`src/rtl/load_store_unit_if.sv`:
```
// rtl/load_store_unit_if.sv - pipeline request and Data_Memory signals of the load/store unit
interface load_store_unit_if #(
  parameter int WIDTH = 32
);
  logic             mem_read;
  logic             mem_write;
  logic [1:0]       size;
  logic             is_unsigned;
  logic [WIDTH-1:0] addr;
  logic [WIDTH-1:0] wdata;
  logic [WIDTH-1:0] load_data;
  logic             stall;
  logic             addr_err;
  logic             err_sticky;
  logic [WIDTH-1:0] mem_A;
  logic [WIDTH-1:0] mem_WD;
  logic             mem_WE;
  logic [WIDTH-1:0] mem_RD;

  modport slave (
    input  mem_read, mem_write, size, is_unsigned, addr, wdata, mem_RD,
    output load_data, stall, addr_err, err_sticky, mem_A, mem_WD, mem_WE
  );

  modport master (
    output mem_read, mem_write, size, is_unsigned, addr, wdata, mem_RD,
    input  load_data, stall, addr_err, err_sticky, mem_A, mem_WD, mem_WE
  );
endinterface

```
`src/rtl/load_store_unit.sv`:
```
// rtl/load_store_unit.sv - MEM-stage load/store unit with sub-word read-modify-write
// Loads extract/extend a lane of the word-only memory; byte/half stores take two cycles.
module load_store_unit #(
  parameter int WIDTH = 32,
  parameter int DEPTH = 100
) (
  input logic              CLK,
  input logic              RST,
  load_store_unit_if.slave bus
);
  typedef enum logic {IDLE, RMW_WR} state_t;

  state_t           state;
  state_t           state_next;
  logic [WIDTH-1:0] addr_q;
  logic [WIDTH-1:0] word_q;
  logic [15:0]      wdata_q;
  logic [1:0]       size_q;
  logic             err_q;

  logic             req;
  logic             misaligned;
  logic             out_of_range;
  logic             err;
  logic             word_store;
  logic             sub_store;
  logic [WIDTH-1:0] word_idx;
  logic [7:0]       lane_byte;
  logic [15:0]      lane_half;
  logic [WIDTH-1:0] merged;

  assign req          = bus.mem_read | bus.mem_write;
  assign word_idx     = {2'b00, bus.addr[WIDTH-1:2]};
  assign misaligned   = ((bus.size == 2'b01) & bus.addr[0])
                      | ((bus.size == 2'b10) & (bus.addr[1:0] != 2'b00))
                      | (bus.size == 2'b11);
  assign out_of_range = word_idx >= WIDTH'(DEPTH);
  // Requests are only evaluated in IDLE; RMW_WR works from latched copies.
  assign err          = (state == IDLE) & req & (misaligned | out_of_range);
  assign word_store   = (state == IDLE) & bus.mem_write & ~err & (bus.size == 2'b10);
  assign sub_store    = (state == IDLE) & bus.mem_write & ~err & ~bus.size[1];

  assign lane_byte = bus.mem_RD[{bus.addr[1:0], 3'b000} +: 8];
  assign lane_half = bus.mem_RD[{bus.addr[1], 4'b0000} +: 16];

  always_comb begin
    bus.load_data = bus.mem_RD;
    case (bus.size)
      2'b00:   bus.load_data = bus.is_unsigned ? {{(WIDTH-8){1'b0}}, lane_byte}
                                               : {{(WIDTH-8){lane_byte[7]}}, lane_byte};
      2'b01:   bus.load_data = bus.is_unsigned ? {{(WIDTH-16){1'b0}}, lane_half}
                                               : {{(WIDTH-16){lane_half[15]}}, lane_half};
      default: ;
    endcase
    if (err) bus.load_data = '0;
  end

  always_comb begin
    merged = word_q;
    if (size_q == 2'b00) merged[{addr_q[1:0], 3'b000} +: 8] = wdata_q[7:0];
    else                 merged[{addr_q[1], 4'b0000} +: 16] = wdata_q;
  end

  always_comb begin
    state_next  = state;
    bus.stall   = 1'b0;
    bus.mem_WE  = 1'b0;
    bus.mem_WD  = bus.wdata;
    bus.mem_A   = word_idx;
    unique case (state)
      IDLE: begin
        if (sub_store) begin
          bus.stall  = 1'b1;
          state_next = RMW_WR;
        end else if (word_store) begin
          bus.mem_WE = 1'b1;
        end
      end
      RMW_WR: begin
        bus.mem_A  = {2'b00, addr_q[WIDTH-1:2]};
        bus.mem_WD = merged;
        bus.mem_WE = 1'b1;
        state_next = IDLE;
      end
    endcase
    if (RST) begin
      bus.stall  = 1'b0;
      bus.mem_WE = 1'b0;
      state_next = IDLE;
    end
  end

  always_ff @(posedge CLK) begin
    if (RST) begin
      state   <= IDLE;
      err_q   <= 1'b0;
      addr_q  <= '0;
      word_q  <= '0;
      wdata_q <= '0;
      size_q  <= '0;
    end else begin
      state <= state_next;
      if (err) err_q <= 1'b1;
      if (sub_store) begin
        addr_q  <= bus.addr;
        word_q  <= bus.mem_RD;
        wdata_q <= bus.wdata[15:0];
        size_q  <= bus.size;
      end
    end
  end

  assign bus.addr_err   = err;
  assign bus.err_sticky = err_q;
endmodule

```
`src/flat_wrapper.sv`:
```
// flat-port wrapper written by rule: the top's interface ports become plain ports
module load_store_unit_flat 
#(
  parameter int WIDTH = 32,
  parameter int DEPTH = 100
)
  (CLK, RST, bus_mem_read, bus_mem_write, bus_size, bus_is_unsigned, bus_addr, bus_wdata, bus_mem_RD, bus_load_data, bus_stall, bus_addr_err, bus_err_sticky, bus_mem_A, bus_mem_WD, bus_mem_WE);
  load_store_unit_if #(.WIDTH(WIDTH)) bus_i ();
  input logic CLK;
  input logic RST;
  input wire logic [$bits(bus_i.mem_read)-1:0] bus_mem_read;
  input wire logic [$bits(bus_i.mem_write)-1:0] bus_mem_write;
  input wire logic [$bits(bus_i.size)-1:0] bus_size;
  input wire logic [$bits(bus_i.is_unsigned)-1:0] bus_is_unsigned;
  input wire logic [$bits(bus_i.addr)-1:0] bus_addr;
  input wire logic [$bits(bus_i.wdata)-1:0] bus_wdata;
  input wire logic [$bits(bus_i.mem_RD)-1:0] bus_mem_RD;
  output wire logic [$bits(bus_i.load_data)-1:0] bus_load_data;
  output wire logic [$bits(bus_i.stall)-1:0] bus_stall;
  output wire logic [$bits(bus_i.addr_err)-1:0] bus_addr_err;
  output wire logic [$bits(bus_i.err_sticky)-1:0] bus_err_sticky;
  output wire logic [$bits(bus_i.mem_A)-1:0] bus_mem_A;
  output wire logic [$bits(bus_i.mem_WD)-1:0] bus_mem_WD;
  output wire logic [$bits(bus_i.mem_WE)-1:0] bus_mem_WE;
  assign bus_i.mem_read = bus_mem_read;
  assign bus_i.mem_write = bus_mem_write;
  assign bus_i.size = bus_size;
  assign bus_i.is_unsigned = bus_is_unsigned;
  assign bus_i.addr = bus_addr;
  assign bus_i.wdata = bus_wdata;
  assign bus_i.mem_RD = bus_mem_RD;
  assign bus_load_data = bus_i.load_data;
  assign bus_stall = bus_i.stall;
  assign bus_addr_err = bus_i.addr_err;
  assign bus_err_sticky = bus_i.err_sticky;
  assign bus_mem_A = bus_i.mem_A;
  assign bus_mem_WD = bus_i.mem_WD;
  assign bus_mem_WE = bus_i.mem_WE;
  load_store_unit #(.WIDTH(WIDTH), .DEPTH(DEPTH)) u_core (.CLK(CLK), .RST(RST), .bus(bus_i));
endmodule
```
`config.mk`:
```
export PLATFORM = ihp-sg13g2
export DESIGN_NAME = load_store_unit_flat
export DESIGN_NICKNAME = d
export VERILOG_FILES = /design/src/rtl/load_store_unit_if.sv /design/src/rtl/load_store_unit.sv /design/src/flat_wrapper.sv
export SDC_FILE = /design/constraint.sdc
export NUM_CORES = 1
export LEC_CHECK = 0
export BUFFER_PORTS_ARGS = -buffer_cell sg13g2_buf_1
export CAP_MARGIN = 10
export CELL_PAD_IN_SITES_DETAIL_PLACEMENT = 1
export CELL_PAD_IN_SITES_GLOBAL_PLACEMENT = 1
export CORE_MARGIN = 24
export CORE_UTILIZATION = 24
export CTS_BUF_LIST = sg13g2_buf_16
export DETAILED_ROUTE_END_ITERATION = 16
export PLACE_DENSITY = 0.58
export SLEW_MARGIN = 10
export SYNTH_ARGS = -nofsm -noshare
export SYNTH_HDL_FRONTEND = slang
export SYNTH_SLANG_ARGS = --single-unit
```
`constraint.sdc`:
```
create_clock -name CLK -period 1.5 [get_ports CLK]
set_input_delay 0.15 -clock CLK [delete_from_list [all_inputs] [get_ports CLK]]
set_output_delay 0.15 -clock CLK [all_outputs]
set_load 0.03 [all_outputs]
```
==> results.cfg <==
[place]
pre_cts_ws_ps = -90.0
dpl.hpwl_um = 28000
io_buffers = 200
gp_congestion = 0.566

[floorplanning]
taps = 0
initial_core_util_pct = 24.4
core_um2 = 40800
chipHeight_um = 252
die_w_um = 252
pin_count = 203
die_area_um2 = 63400
rows = 53

[critical_path]
cp.required_ps = 1350
r2r-start = u_core.state$_SDFF_PP0_
critPathLaunch = bus_addr[10]
endpoint_kind = primary output
worstPathCellList = buf_16 -> nor4_2 -> nand4_1 -> buf_2 -> nor4_2 -> nor2_2 -> buf_8 -> buf_16 -> buf_16 -> a21oi_2 -> buf_8
regToRegSetupSlack_ps = 340
cp_slowest_cell = nor4_2
path_buf_inv = 6
cp_data_arrival_time_ps = 1320
critPathKind = input port to primary output
slowest_delay_ps = 160
cp_top_family = buffers and inverters
path_max_fanout = 8
setup.worst_path.start_class = input port
crit_top_cell = buf_16

[pwr]
intPower_mw = 4.96
clockPowerShare_pct = 39.4
power_density_nw_per_um2 = 436
p_sw_share_pct = 19.2
max-vdd-ir-drop_v = 0.00685
p_leak_nw = 1660
seqPwrFrac_pct = 49.5
power.net_switching_mw = 1.18
comb_power_share_pct = 11.1

[yosys]
syn-instance-count = 652
ys_seq_elements = 84
ys_seq_area_share_pct = 41.3
yosys.cell_types.count = 31
synth_area_leaders = dfrbpq_1, a21oi_1, mux2_1
synth_warnings = 1
synth-main-ff-cell = dfrbpq_1
yosysTopAreaCell = dfrbpq_1
synth.avg_cell_area_um2 = 15.3
syn-cell-area_um2 = 9960
synth.top_cell.area_share_pct = 41.3

[sta]
fin_ws_ps = 25.4
worst_clock_skew_ps = 10.6
finalSetupViolations = 0
drv_fanout = 1
holdWs_ps = 124
rsz0062_at_grt = yes
hold_violations = 0
tightest_slew_ps = 289
slew-limit-headroom_pct = 88.5
slew_viol_final = 0
finalWorstPathRequiredPeriod_ps = 1470
min_period_over_period_pct = 98.3
clock.fmax_mhz = 678

[layout]
diodes = 0
area_delta_synth_final_pct = 41.3
layout_commonest_cell = buf_1
fin_util_pct = 34.5
n_fill_cell = 2993
nNetsFinal = 1117
layout-drive-gt1-share_pct = 16.9
final_cell_mix = buf_1, a21oi_1, tiehi, dfrbpq_1, o21ai_1

[clocking]
numCtsBuffers = 17
cts.sinks = 84
ctsHoldBuffers = 0
clock_latency_ps = 220
path_clk_slew_ps = 20
cts-root-buf = buf_16
max-clock-path-buffers = 2
h-tree-depth = 4
cts_tree = done

[worst_hold_path]
hp-start = bus_wdata[7]
hp-class = input port to flip-flop

[drt]
routed_wl_um = 33300
drc = 0
ant_nets = 0
dr_total_vias = 5789
firstDrtPassIters = 5
initialDrtViolationCount = 268
dr_wl_metal3_um = 14500
viasPerCell = 5.65
wl_per_cell_um = 32.5
wl_metal2_um = 18100
metal4WireLength_um = 619

[grt]
grt_pass1_vias = 6198
grt_overflow_total = 0
grt_usage_pct = 6.82
antenna_found_initial = 0
grt_max_degree = 17
grt_pass1_wl_um = 47200

[status]
violations = fanout limit
status = finished, violations left

[run]
drv_cap = 0
synth_stat cells, types with 2 or more instances:
cell type,n
a21oi_1,126
dfrbpq_1,84
o21ai_1,77
nand3_1,58
mux2_1,45
buf_1,38
nand2_1,30
nor2_1,30
and2_1,25
nor2b_1,25
a22oi_1,16
buf_8,16
inv_1,15
a21o_1,10
a221oi_1,9
buf_4,8
nand3b_1,8
buf_2,6
nor3_1,5
nor4_2,4
nor2_2,3
nor4_1,3
a21oi_2,2
nand4_1,2
cell families (layout without fill, tap and decap cells):
| kind of cell | after synthesis | count (layout) | share of synthesized area (%) |
|---|---|---|---|
| AOI/OAI and AO/OA | 240 | 240 | 23.1 |
| buffers and inverters | 83 | 371 | 9.09 |
| DFF | 84 | 84 | 41.3 |
| muxes | 46 | 46 | 8.39 |
| other | 2 | 86 | 0.146 |
| and+or+nand+nor | 197 | 197 | 18.0 |
path summary, 6_finish.rpt:
kind | cells after the start | to
worst max register to register | 6 | u_core.addr_q[0]$_SDFFE_PP0P_
worst max-delay path | 11 | bus_load_data[24]
worst min-delay path | 3 | u_core.wdata_q[7]$_SDFFE_PP0P_
worst min register to register | 1 | u_core.addr_q[18]$_SDFFE_PP0P_
worst register-to-register path, delay by kind of cell, from the launching register on:
family / cells / stage delay (ps)
and+or+nand+nor: 3 / 450
AOI/OAI and AO/OA: 1 / 110
buffers and inverters: 2 / 240
DFF: 1 / 220
layout make-up:
type	count	area, um^2	share of cell area [%]
clock buffer	17	771	5.48
clock inverter	12	65.3	0.464
inverter	15	81.6	0.580
multi-input combinational	483	5090	36.2
sequential	84	4120	29.3
tie	86	624	4.43
timing repair buffer	327	3320	23.6
sequential cells by signal (all words and copies together), names as in the netlist:
signal and flops:
u_core.wdata_q 16, u_core.addr_q 32, u_core.bus.err_sticky 1, u_core.state 1, u_core.size_q 2, u_core.word_q 32
metrics by stage:
stage	instance area (um^2)	TNS [ps]	instances	total power, mW
floorplan	10600	0	736	3.40
global placement	12400	-1540	989	3.65
detailed placement	12400	-4510	989	3.65
CTS	13500	-15.5	1020	6.12
global route	14100	-516	1024	6.32
finish	14100	0	1024	6.14
repair_timing:
action                     in CTS  in global routing
setup buffers                   2                  5
hold endpoints to repair        0                  0
gates resized for setup        69                 91
setup endpoints to repair      59                 91
pin swaps                       9                 12
per-layer routing:
metal / global-route usage [%] / part of all wire (%)
Metal5: 0 / 0.021
Metal3: 10.7 / 44
Metal4: 0.118 / 1.9
Metal2: 17.1 / 54
power by group through the flow:
stage / logic, mW / registers, mW / clock network, mW
CTS: 0.618 / 3.04 / 2.46
global route: 0.736 / 3.03 / 2.55
detailed placement: 0.586 / 3.06 / 0
floorplan: 0.337 / 3.06 / 0
finish: 0.680 / 3.04 / 2.42
global placement: 0.584 / 3.06 / 0
(Power assumes the default switching activity.)
